$ cat src/rtl/program_loader_pkg.sv
// Shared definitions for the boot/run program loader: state encoding and link control bytes.
package program_loader_pkg;

    typedef enum logic [2:0] {
        StIdle,
        StCount,
        StData,
        StFlush,
        StRun
    } state_e;

    localparam logic [7:0] SYNC_BYTE = 8'hA5;
    localparam logic [7:0] HALT_BYTE = 8'h5A;

endpackage

$ cat src/rtl/program_loader_word_assembler.sv
// Packs an MSB-first byte stream into 32-bit words and watches the gap between bytes.
// word_ready, word and timeout are combinational so the owner can register them on the same edge.
module program_loader_word_assembler #(
    parameter int unsigned TIMEOUT_CYCLES = 1000000
) (
    input  logic        clock,
    input  logic        reset,
    input  logic        clear,
    input  logic        enable,
    input  logic        byte_valid,
    input  logic [7:0]  byte_data,
    output logic        word_ready,
    output logic [31:0] word,
    output logic        timeout
);

    localparam int unsigned GAP_WIDTH = $clog2(TIMEOUT_CYCLES + 1);
    localparam logic [GAP_WIDTH-1:0] GAP_LAST = GAP_WIDTH'(TIMEOUT_CYCLES - 1);

    logic [23:0]          shift_q, shift_d;
    logic [1:0]           index_q, index_d;
    logic [GAP_WIDTH-1:0] gap_q, gap_d;

    // Strobes must not depend on clear: the owner derives clear from them.
    assign word       = {shift_q, byte_data};
    assign word_ready = enable && byte_valid && (index_q == 2'd3);
    assign timeout    = enable && !byte_valid && (gap_q == GAP_LAST);

    always_comb begin
        shift_d = shift_q;
        index_d = index_q;
        gap_d   = gap_q;
        if (clear || !enable) begin
            shift_d = '0;
            index_d = '0;
            gap_d   = '0;
        end else if (byte_valid) begin
            shift_d = word[23:0];
            index_d = index_q + 2'd1;
            gap_d   = '0;
        end else if (gap_q != GAP_LAST) begin
            gap_d = gap_q + 1'b1;
        end
    end

    always_ff @(posedge clock) begin
        if (!reset) begin
            shift_q <= '0;
            index_q <= '0;
            gap_q   <= '0;
        end else begin
            shift_q <= shift_d;
            index_q <= index_d;
            gap_q   <= gap_d;
        end
    end

endmodule

$ cat src/rtl/program_loader.sv
// Boot/run controller: holds the processor in reset while a host streams a program over the
// byte link, writes it to instruction memory, then releases the processor until HALT.
module program_loader
    import program_loader_pkg::*;
#(
    parameter int unsigned ADDR_WIDTH     = 10,
    parameter int unsigned HOLD_CYCLES    = 4,
    parameter int unsigned TIMEOUT_CYCLES = 1000000
) (
    input  logic                  clock,
    input  logic                  reset,
    input  logic                  byte_valid,
    input  logic [7:0]            byte_data,
    output logic                  processor_reset,
    output logic                  imem_write_enable,
    output logic [ADDR_WIDTH-1:0] imem_write_address,
    output logic [31:0]           imem_write_data,
    output logic                  loading,
    output logic                  running,
    output logic                  error,
    output logic [ADDR_WIDTH:0]   words_loaded
);

    localparam logic [32:0] DEPTH = 33'(1) << ADDR_WIDTH;
    localparam int unsigned HOLD_WIDTH = (HOLD_CYCLES > 1) ? $clog2(HOLD_CYCLES) : 1;
    localparam logic [HOLD_WIDTH-1:0] HOLD_LAST = HOLD_WIDTH'(HOLD_CYCLES - 1);

    state_e                  state_q, state_d;
    logic [ADDR_WIDTH:0]     count_q, count_d;
    logic [ADDR_WIDTH:0]     words_q, words_d;
    logic [HOLD_WIDTH-1:0]   hold_q, hold_d;
    logic                    error_q, error_d;
    logic                    we_q, we_d;
    logic [ADDR_WIDTH-1:0]   waddr_q, waddr_d;
    logic [31:0]             wdata_q, wdata_d;
    logic                    prst_q, loading_q, running_q;

    logic        asm_clear, asm_enable, word_ready, timeout;
    logic [31:0] word;

    assign asm_enable = (state_q == StCount) || (state_q == StData);

    program_loader_word_assembler #(
        .TIMEOUT_CYCLES (TIMEOUT_CYCLES)
    ) u_word_assembler (
        .clock      (clock),
        .reset      (reset),
        .clear      (asm_clear),
        .enable     (asm_enable),
        .byte_valid (byte_valid),
        .byte_data  (byte_data),
        .word_ready (word_ready),
        .word       (word),
        .timeout    (timeout)
    );

    always_comb begin
        state_d   = state_q;
        count_d   = count_q;
        words_d   = words_q;
        hold_d    = hold_q;
        error_d   = error_q;
        we_d      = 1'b0;
        waddr_d   = waddr_q;
        wdata_d   = wdata_q;
        asm_clear = 1'b0;

        case (state_q)
            StIdle: begin
                if (byte_valid && byte_data == SYNC_BYTE) begin
                    state_d   = StCount;
                    error_d   = 1'b0;
                    words_d   = '0;
                    asm_clear = 1'b1;
                end
            end
            StCount: begin
                if (timeout) begin
                    state_d   = StIdle;
                    error_d   = 1'b1;
                    asm_clear = 1'b1;
                end else if (word_ready) begin
                    if (word == 32'd0 || {1'b0, word} > DEPTH) begin
                        state_d   = StIdle;
                        error_d   = 1'b1;
                        asm_clear = 1'b1;
                    end else begin
                        // Range check above guarantees N fits in ADDR_WIDTH+1 bits.
                        count_d = word[ADDR_WIDTH:0];
                        state_d = StData;
                    end
                end
            end
            StData: begin
                if (timeout) begin
                    state_d   = StIdle;
                    error_d   = 1'b1;
                    asm_clear = 1'b1;
                end else if (word_ready) begin
                    we_d    = 1'b1;
                    waddr_d = words_q[ADDR_WIDTH-1:0];
                    wdata_d = word;
                    words_d = words_q + 1'b1;
                    if (words_d == count_q) begin
                        state_d = StFlush;
                        hold_d  = '0;
                    end
                end
            end
            StFlush: begin
                if (hold_q == HOLD_LAST) begin
                    state_d = StRun;
                end else begin
                    hold_d = hold_q + 1'b1;
                end
            end
            StRun: begin
                if (byte_valid && byte_data == HALT_BYTE) begin
                    state_d = StIdle;
                end
            end
            default: state_d = StIdle;
        endcase
    end

    always_ff @(posedge clock) begin
        if (!reset) begin
            state_q   <= StIdle;
            count_q   <= '0;
            words_q   <= '0;
            hold_q    <= '0;
            error_q   <= 1'b0;
            we_q      <= 1'b0;
            waddr_q   <= '0;
            wdata_q   <= '0;
            prst_q    <= 1'b1;
            loading_q <= 1'b0;
            running_q <= 1'b0;
        end else begin
            state_q   <= state_d;
            count_q   <= count_d;
            words_q   <= words_d;
            hold_q    <= hold_d;
            error_q   <= error_d;
            we_q      <= we_d;
            waddr_q   <= waddr_d;
            wdata_q   <= wdata_d;
            // Status flags follow the next state so they line up with state_q.
            prst_q    <= (state_d != StRun);
            loading_q <= (state_d == StCount) || (state_d == StData) || (state_d == StFlush);
            running_q <= (state_d == StRun);
        end
    end

    assign processor_reset    = prst_q;
    assign imem_write_enable  = we_q;
    assign imem_write_address = waddr_q;
    assign imem_write_data    = wdata_q;
    assign loading            = loading_q;
    assign running            = running_q;
    assign error              = error_q;
    assign words_loaded       = words_q;

endmodule

$ cat config.mk
export PLATFORM = asap7
export DESIGN_NAME = program_loader
export DESIGN_NICKNAME = d
export VERILOG_FILES = /design/src/rtl/program_loader_pkg.sv /design/src/rtl/program_loader_word_assembler.sv /design/src/rtl/program_loader.sv
export SDC_FILE = /design/constraint.sdc
export NUM_CORES = 1
export LEC_CHECK = 0
export BUFFER_PORTS_ARGS = -buffer_cell BUFx4_ASAP7_75t_R
export CORE_MARGIN = 1
export CORE_UTILIZATION = 45
export CORNER = BC
export CTS_BUF_LIST = BUFx8_ASAP7_75t_R
export DETAILED_ROUTE_END_ITERATION = 10
export PLACE_DENSITY = 0.65
export SETUP_SLACK_MARGIN = 5.0
export SLEW_MARGIN = 10
export SYNTH_ARGS = -nofsm -noshare
export SYNTH_HDL_FRONTEND = slang
export SYNTH_SLANG_ARGS = --single-unit
$ cat constraint.sdc
# times in ps, capacitances in fF
create_clock -name clock -period 658 [get_ports clock]
set_clock_uncertainty 20 [all_clocks]
set_input_delay 131.6 -clock clock [delete_from_list [all_inputs] [get_ports clock]]
set_output_delay 131.6 -clock clock [all_outputs]
set_load 1 [all_outputs]
==> results of run 1 <==
==> report_power, final <==
group	total, mW	leakage (nW)	internal [mW]	switching (mW)
Clock	0.244	3.35	0.136	0.108
Combinational	0.0118	40.0	0.00402	0.00774
Sequential	0.273	19.6	0.273	0.0000166
==> area by class of cell <==
cell class	instances	area (um2)
repair buffers	71	7.20
multi-input cells	372	38.9
clock buffers	19	3.32
inverters	98	4.29
fillers	911	84.4
clock inverters	11	0.729
flip-flops and latches	119	34.7
well taps	98	2.86
==> cells in the final DEF, fill, tap and decap left out, drive strengths merged <==
| cell type | count |
|---|---|
| DFFHQN | 119 |
| AND3 | 30 |
| OA21 | 24 |
| OA31 | 1 |
| NOR2 | 18 |
| XNOR2 | 15 |
| AO31 | 1 |
| AOI221 | 1 |
| AND2 | 13 |
| OR3 | 16 |
| OAI21 | 9 |
| NAND2 | 92 |
| OR4 | 17 |
| OR5 | 5 |
| INV | 109 |
| OA211 | 77 |
| BUF | 90 |
| NOR3 | 3 |
| AO21 | 12 |
| AOI211 | 1 |
| NAND3 | 2 |
| AND5 | 6 |
| XOR2 | 8 |
| AOI21 | 4 |
| OR2 | 5 |
| AND4 | 12 |
==> metal layers <==
layer	wire, um	global-route usage [%]
M7	0	0
M6	0	0
M3	722	14.9
M5	34	2.20
M4	115	2.80
M2	644	18.8
==> stage by stage <==
stage          instances  hold WS [ps]  util, %  cell area (um2)
2_1_floorplan        629          20.8        -             80.9
3_3_place_gp         758          25.6     49.9             88.0
3_5_place_dp         758          25.5     49.9             88.0
4_1_cts              788          24.5     52.2             92.0
5_1_grt              788          26.6     52.2             92.0
6_report             788          23.9     52.2             92.0
==> final timing paths <==
| path | start | to | slack (ps) | cells past startpoint |
|---|---|---|---|---|
| setup / recovery | byte_valid | hold_q[1]$_SDFFE_PN0P_ | 241 | 8 |
| hold / removal | u_word_assembler.gap_q[0]$_SDFFE_PP0P_ | u_word_assembler.gap_q[1]$_SDFFE_PP0P_ | 24 | 1 |
| setup reg to reg | state_q[2]$_SDFF_PN0_ | words_loaded[2]$_SDFFE_PN0P_ | 303 | 7 |
| hold reg to reg | u_word_assembler.gap_q[0]$_SDFFE_PP0P_ | u_word_assembler.gap_q[1]$_SDFFE_PP0P_ | 24 | 1 |
==> logic make-up after synthesis <==
family,share of synthesized area [%]
AO/OA/AOI/OAI,18.3
buffers and inverters,8.93
AND/OR/NAND/NOR,25.3
XOR/XNOR,4.56
flip-flops,42.9
==> synth_stat cells (2+ instances only) <==
| cell type | number | area (um2) |
|---|---|---|
| AO21x1 | 12 | 1.05 |
| NOR3x1 | 3 | 0.481 |
| OR5x1 | 5 | 0.583 |
| AND5x1 | 6 | 0.700 |
| DFFHQNx1 | 119 | 34.7 |
| NOR2x1 | 18 | 1.57 |
| OR3x1 | 15 | 1.31 |
| AND3x1 | 30 | 2.62 |
| OR2x2 | 4 | 0.350 |
| AOI21x1 | 4 | 0.467 |
| OA21x2 | 24 | 2.45 |
| BUFx2 | 39 | 2.84 |
| AND4x1 | 12 | 1.22 |
| OAI21x1 | 9 | 1.05 |
| AND2x2 | 12 | 1.05 |
| NAND3x1 | 2 | 0.321 |
| XNOR2x2 | 15 | 2.41 |
| OR4x2 | 2 | 0.233 |
| XOR2x2 | 8 | 1.28 |
| INVx1 | 98 | 4.29 |
| OR4x1 | 15 | 1.53 |
| OA211x2 | 77 | 8.98 |
| NAND2x1 | 92 | 8.05 |
==> sequential cells by signal, indices dropped and copies added, names as in the netlist <==
| name | flops |
|---|---|
| imem_write_data | 32 |
| u_word_assembler.gap_q | 20 |
| processor_reset | 1 |
| words_loaded | 11 |
| loading | 1 |
| error | 1 |
| count_q | 11 |
| imem_write_enable | 1 |
| state_q | 3 |
| hold_q | 2 |
| imem_write_address | 10 |
| u_word_assembler.index_q | 2 |
| u_word_assembler.shift_q | 24 |
==> critical path, cell delays in order <==
cell	delay [ps]
BUFx4	33
INVx1	29
BUFx3	35
OR5x1	39
OR4x1	76
NAND3x1	43
AND3x1	21
OA21x2	15
==> summary.txt, run 1 <==
Yosys
  – Post-Syn Area: 80.9 um2
  – Synth Flop Type: DFFHQNx1
  – Post-Syn Area per Cell: 0.129 um2
  – Asr flop ratio synth: 0%
  – Count of cell types in the netlist: 31
  – Register area share after synthesis: 42.9%
  – Synthesized flop and latch total: 119
  – Syn_nets: 640
  – Syn Inst Count: 629
  – Yosys Warn Count: 1

Place
  – Placer Congestion: approximately 0.53
  – Detailed Place HPWL: 1080 um
  – Pre-CTS worst setup slack: about 190 ps
  – Buffers on Ports: 68

Detailed routing
  – Wire per inst: 1.92 um
  – DRT iter0 DRCs: 215
  – Routed WL: 1520 um
  – Post-DRT Antenna Nets: 0
  – TritonRoute pass-1 iters: 4
  – Vias per cell: 7.06
  – DRC: 0
  – Via count: 5,564

Finish
  – Area delta synth->final: 13.8%
  – Share of cells above drive strength 1: 35.7%
  – Diode count: 0
  – Layout Nets: 690

Timing
  – Highest Clock Rate: 2.40 GHz
  – Final hold violations: 0
  – Slew headroom: approximately 43%
  – Final setup vio count: 0
  – Final worst path period share: 63.3%
  – Post-route setup TNS: 0 ps
  – Post-route setup slack: 241 ps
  – Unrepaired setup endpoints after global routing: false
  – Fin crit period: roughly 420 ps
  – Worst Tran Pin Value: 181 ps
  – Slew Limit Fails: 0

Global routing
  – Largest net degree at the start of global routing: 67
  – GRT Total Usage: 7.90%
  – Remaining global-route overflow: 0
  – First-pass GRT wire length: between 2000 and 2500 um
  – Vias in the first global route: 5,063

Clocking
  – CTS max path bufs: 2
  – Clock buffer count from CTS: 17
  – Clock Latency Late Sink: approximately 48 ps
  – CTS root buf: BUFx8
  – Clk slew on worst S/H paths: 11 ps
  – Resized cells post-CTS: 0
  – CTS Sinks: 119
  – Post CTS Setup Buffer Count: 0
  – CTS H-tree depth: 4
  – TritonCTS clock tree: done
  – CTS Hold Buffers Added: 0

Die
  – Die height: 15.4 um
  – Die Width: roughly 15 um
  – Core Area: 176 um2
  – Initial Utilization: roughly 46%
  – I/O pin count: 69
  – Die area: 237 um2
  – Floorplan row count: between 40 and 50

Worst setup path
  – Required @ worst endpoint: 674 ps
  – Startpoint types: input pin
  – Crit Path Class: input pin to flip-flop
  – CP arrival: around 430 ps
  – CP Max Fanout: 38
  – Worst Setup End Kind: flip-flop

Job
  – Max-Cap Viols: 0

Power and ir drop
  – Total power: ~530 uW
  – VDD IR max: 1.66 mV
  – Power density over the cells: 5750 mW/mm2
  – P_leak: 63.0 nW

Outcome
  – Status: complete, no violations

Worst hold path
  – Hold WC Path Type: flip-flop to flip-flop
Note: power is estimated with default switching activity, not from simulation.
==> run 2, diff against run 1 <==
==> constraint.sdc (replaced) <==
# times in ps, capacitances in fF
create_clock -name clock -period 390 [get_ports clock]
set_clock_uncertainty 20 [all_clocks]
set_input_delay 78 -clock clock [delete_from_list [all_inputs] [get_ports clock]]
set_output_delay 78 -clock clock [all_outputs]
set_load 1 [all_outputs]
==> summary.txt, run 2 (synthesis results as in run 1) <==
Outcome
  – Status: complete, no violations

Global routing
  – Remaining global-route overflow: 0
  – Largest net degree at the start of global routing: 67
  – GRT Total Usage: between 7 and 8%
  – Vias in the first global route: 5,159
  – First-pass GRT wire length: 2470 um

Finish
  – Share of cells above drive strength 1: 36.4%
  – Area delta synth->final: 14.9%
  – Area of the multi-input gates: 38.9 um2
  – Fin util: 52.7%
  – Fillers: roughly 900
  – Layout Nets: 695
  – Final non-filler cell total: 795
  – FF/Latch Area: around 35 um2
  – Max reg flops: 32
  – Commonest cells after routing, fill and taps aside: DFFHQNx1 (119), INVx1 (99), NAND2x1 (92)
  – Most common cell after layout, fill and taps aside: DFFHQNx1
  – Diode count: 0

Die
  – Die height: 15.4 um
  – Die Width: 15.4 um
  – I/O pin count: 69
  – Core Area: 176 um2
  – Floorplan row count: 49
  – Die area: about 240 um2
  – Initial Utilization: 45.8%

Detailed routing
  – Via count: 5,505
  – Wire per inst: about 1.9 um
  – DRT iter0 DRCs: 165
  – Vias per cell: 6.92
  – Post-DRT Antenna Nets: 0
  – TritonRoute pass-1 iters: 4
  – DRC: 0
  – Routed WL: 1510 um

Clocking
  – Clock Latency Late Sink: approximately 48 ps
  – CTS Hold Buffers Added: 0
  – CTS root buf: BUFx8
  – CTS H-tree depth: 4
  – CTS max path bufs: 2
  – CTS Sinks: 119
  – TritonCTS clock tree: done
  – Post CTS Setup Buffer Count: 0
  – Clk slew on worst S/H paths: approximately 11 ps
  – Clock buffer count from CTS: 17
  – Resized cells post-CTS: 0

Timing
  – Final worst path period share: roughly three quarters
  – Post-route setup slack: 94.3 ps
  – Post-route setup TNS: 0 ps
  – Slew Limit Fails: 0
  – Unrepaired setup endpoints after global routing: false
  – Final hold violations: 0
  – Fin crit period: between 200 and 300 ps
  – Highest Clock Rate: around 3.4 GHz
  – Worst Tran Pin Value: between 100 and 150 ps
  – Slew headroom: between 50% and 60%
  – Final setup vio count: 0

Power and ir drop
  – Switching share of power: 22.7%
  – Power share of the clock group: 47.9%
  – Power density over the cells: 9930 mW/mm2
  – P_leak: 64.0 nW
  – Logic pwr share: under 10%
  – Switching pwr: 209 uW
  – VDD IR max: about 3.1 mV
  – Register share of total power: 49.9%
  – Internal Power: 714 uW

Worst setup path
  – Startpoint types: flip-flop
  – Worst Setup End Kind: flip-flop
  – CP Max Fanout: 5
  – Required @ worst endpoint: 412 ps
  – Crit Path Class: flip-flop to flip-flop
  – CP arrival: 318 ps

Place
  – Dpl cells: 763
  – Detailed Place HPWL: between 1000 and 1500 um
  – Buffers on Ports: between 60 and 70
  – Pre-CTS worst setup slack: 54.6 ps
  – Placer Congestion: 0.557

Worst hold path
  – Hold WC Path Type: flip-flop to flip-flop

Job
  – Max-Cap Viols: 0
run 2: cell types whose count changed in the layout (fill, tap and decap cells not counted), sizes merged:
cell	delta
BUF	+6
INV	+1
run 2: power groups by stage:
stage	clock network (mW)	logic [mW]	registers [mW]
6_report	0.442	0.0204	0.461
5_1_grt	0.463	0.0216	0.460
4_1_cts	0.446	0.0207	0.461
3_5_place_dp	0	0.0207	0.475
3_3_place_gp	0	0.0203	0.475
2_1_floorplan	0	0.0142	0.475
run 2: cell type report:
| class | count | area share [%] |
|---|---|---|
| Timing Repair Buffer | 76 | 8.28 |
| Multi-Input combinational cell | 372 | 41.9 |
| Tap cell | 98 | 3.08 |
| Sequential cell | 119 | 37.3 |
| Clock inverter | 12 | 1.00 |
| Clock buffer | 20 | 3.77 |
| Inverter | 98 | 4.61 |
run 2: final timing paths:
| path | startpoint | to | slack (ps) | depth (start not counted) |
|---|---|---|---|---|
| worst max register to register | u_word_assembler.gap_q[1]$_SDFFE_PP0P_ | u_word_assembler.gap_q[19]$_SDFFE_PP0P_ | 94 | 7 |
| worst min register to register | u_word_assembler.gap_q[0]$_SDFFE_PP0P_ | u_word_assembler.gap_q[1]$_SDFFE_PP0P_ | 22 | 1 |
| worst min-delay path | u_word_assembler.gap_q[0]$_SDFFE_PP0P_ | u_word_assembler.gap_q[1]$_SDFFE_PP0P_ | 22 | 1 |
| worst max-delay path | u_word_assembler.gap_q[1]$_SDFFE_PP0P_ | u_word_assembler.gap_q[19]$_SDFFE_PP0P_ | 94 | 7 |
run 2: stage by stage:
step,hold slack [ps],power [mW],cell area [um2]
CTS,21.9,0.927,92.9
floorplan,20.8,0.489,80.9
global route,23.0,0.945,92.9
finish,21.5,0.923,92.9
detailed placement,23.3,0.496,88.5
global placement,22.9,0.496,88.5
run 2: worst max-delay path, cell delays in order (launching register included):
cell      delay (ps)
DFFHQNx1          50
OR5x1             44
OR5x1             46
OR4x2             42
OR4x2             38
NOR2x1            10
XNOR2x2           26
AND2x4            13
run 2: metal layers:
metal	GRT usage [%]	vias up	routed length [um]
M3	15.1	242	716
M5	2.74	0	46
M7	0	-	0
M1	-	2224	-
M4	2.40	49	97
M2	18.4	2990	653
M6	0	0	0
==> run 3, diff against run 2 <==
--- a/config.mk
+++ b/config.mk
@@ -11,7 +11,7 @@
 export CORNER = BC
 export CTS_BUF_LIST = BUFx8_ASAP7_75t_R
 export DETAILED_ROUTE_END_ITERATION = 10
-export PLACE_DENSITY = 0.65
+export PLACE_DENSITY = 0.67
 export SETUP_SLACK_MARGIN = 5.0
 export SLEW_MARGIN = 10
 export SYNTH_ARGS = -nofsm -noshare
==> constraint.sdc (replaced) <==
# times in ps, capacitances in fF
create_clock -name clock -period 260 [get_ports clock]
set_clock_uncertainty 20 [all_clocks]
set_input_delay 52 -clock clock [delete_from_list [all_inputs] [get_ports clock]]
set_output_delay 52 -clock clock [all_outputs]
set_load 1 [all_outputs]
==> summary.txt, run 3 (synthesis results as in run 1) <==
Power and ir drop
  – Power density over the cells: 13,500 mW/mm2
  – P_leak: around 74 nW
  – VDD IR max: just over 4 mV

Clocking
  – Clock Latency Late Sink: 47 ps
  – CTS Sinks: 119
  – Clock buffer count from CTS: 17
  – CTS max path bufs: 2
  – TritonCTS clock tree: done
  – Clk slew on worst S/H paths: 11 ps
  – CTS Hold Buffers Added: 0
  – CTS root buf: BUFx8
  – CTS H-tree depth: 4

Finish
  – Final non-filler cell total: 858
  – Fillers: 896
  – Most common cell after layout, fill and taps aside: DFFHQNx1
  – Area delta synth->final: 22.4%
  – Post-route cell area: 99.0 um2
  – Layout Nets: between 700 and 800
  – Share of cells above drive strength 1: 42.1%
  – Diode count: 0
  – Max reg flops: 32
  – Commonest cells after routing, fill and taps aside: DFFHQNx1 (118), INVx1 (101), NAND2x1 (92)

Global routing
  – Remaining global-route overflow: 0
  – GRT Total Usage: 8.36%
  – Largest net degree at the start of global routing: 37
  – First-pass GRT wire length: between 2000 and 3000 um
  – Vias in the first global route: 5,483

Die
  – Initial Utilization: a little under half
  – I/O pin count: 69
  – Die area: 237 um2
  – Die Width: 15.4 um
  – Die height: 15.4 um
  – Floorplan row count: 49
  – Core Area: around 180 um2

Worst setup path
  – Worst Setup End Kind: flip-flop
  – Required @ worst endpoint: about 270 ps
  – Slowest stage delay, CP: just under 40 ps
  – Slowest CP cell: OR4x2
  – Reg2reg setup slack: 9 ps
  – Cell Chain, Critical Path: OR4x2 > OR4x1 > BUFx3 > OR4x1 > AND5x1 > AND4x1 > OR2x2 > AOI221x1
  – Crit Path Class: flip-flop to flip-flop
  – Startpoint types: flip-flop
  – CP Max Fanout: 5
  – Worst path most repeated cell: OR4x1
  – CP arrival: 264 ps

Detailed routing
  – DRC: 0
  – Routed WL: 1610 um
  – M3 WL: slightly below 800 um
  – WL M2: 676 um
  – DRT iter0 DRCs: 144
  – Vias per cell: 6.77
  – TritonRoute pass-1 iters: 2
  – Post-DRT Antenna Nets: 0
  – Via count: 5,808
  – Wire per inst: 1.88 um
  – M4 Wirelength: roughly 110 um

Timing
  – Slew headroom: 74.7%
  – Fin crit period: 251 ps
  – Unrepaired setup endpoints after global routing: true
  – Slew Limit Fails: 0
  – Worst Tran Pin Value: about 81 ps
  – Final hold violations: 0
  – Highest Clock Rate: roughly 4 GHz
  – Final setup vio count: 0
  – Final worst path period share: 96.5%

Place
  – Detailed Place HPWL: 1210 um
  – Dpl cells: between 800 and 900
  – Buffers on Ports: between 60 and 70
  – Dpl cell area: 94.7 um2
  – Placer Congestion: ~0.57

Worst hold path
  – Hold WC Path Type: input pin to flip-flop

Outcome
  – Status: complete, no violations

Job
  – Max-Cap Viols: 0
## run 3: where the power goes
group | switching (mW) | internal (mW)
Sequential | 0.0000256 | 0.692
Clock | 0.255 | 0.354
Combinational | 0.0212 | 0.0147
## run 3: cell type report
cell class	instances	area, um2	share of cell area, %
clock buffer	20	3.50	3.54
clock inverter	8	0.437	0.442
inverter	98	4.29	4.33
multi-input combinational	372	39.2	39.6
sequential	119	34.7	35.1
tap	98	2.86	2.89
timing repair buffer	143	14.0	14.2
## run 3: repair_timing
| item | in CTS | in global routing |
|---|---|---|
| setup buffers | 0 | 3 |
| resized for setup | 0 | 2 |
| setup endpoints to repair | 0 | 27 |
## run 3: path summary, 6_finish.rpt
path / startpoint / cells past startpoint / to
max: words_loaded[6]$_SDFFE_PN0P_ / 8 / hold_q[0]$_SDFFE_PN0P_
min: reset / 2 / processor_reset$_SDFF_PN1_
max reg2reg: words_loaded[6]$_SDFFE_PN0P_ / 8 / hold_q[0]$_SDFFE_PN0P_
min reg2reg: hold_q[0]$_SDFFE_PN0P_ / 1 / hold_q[0]$_SDFFE_PN0P_
## run 3: metrics by stage
step / utilization, % / setup WS, ps / setup TNS, ps / total power, mW / hold WS [ps]
after detailed placement: 53.7 / -13.9 / -427 / 0.749 / 28.1
final: 56.1 / 9.12 / 0 / 1.34 / 8.41
after CTS: 55.9 / 7.02 / 0 / 1.34 / 7.56
after floorplan: - / -18.8 / -37.8 / 0.734 / 21.1
after global routing: 56.1 / 3.07 / 0 / 1.37 / 7.97
after global placement: 53.7 / -12.7 / -430 / 0.749 / 27.3
## run 3: per-layer routing
metal	up-vias	track usage (%)	share of wire (%)
M1	2354	-	-
M2	3139	19.7	42
M3	266	16.4	49
M4	49	2.28	6.5
M5	0	2.41	2.5
M6	0	0	0
M7	-	0	0
## run 3: worst max-delay path, delay by kind of cell, from the launching register on
kind | cells | cell delay (ps)
buffers and inverters | 1 | 16
AOI/OAI and AO/OA | 1 | 12
DFF | 1 | 39
and+or+nand+nor | 6 | 148
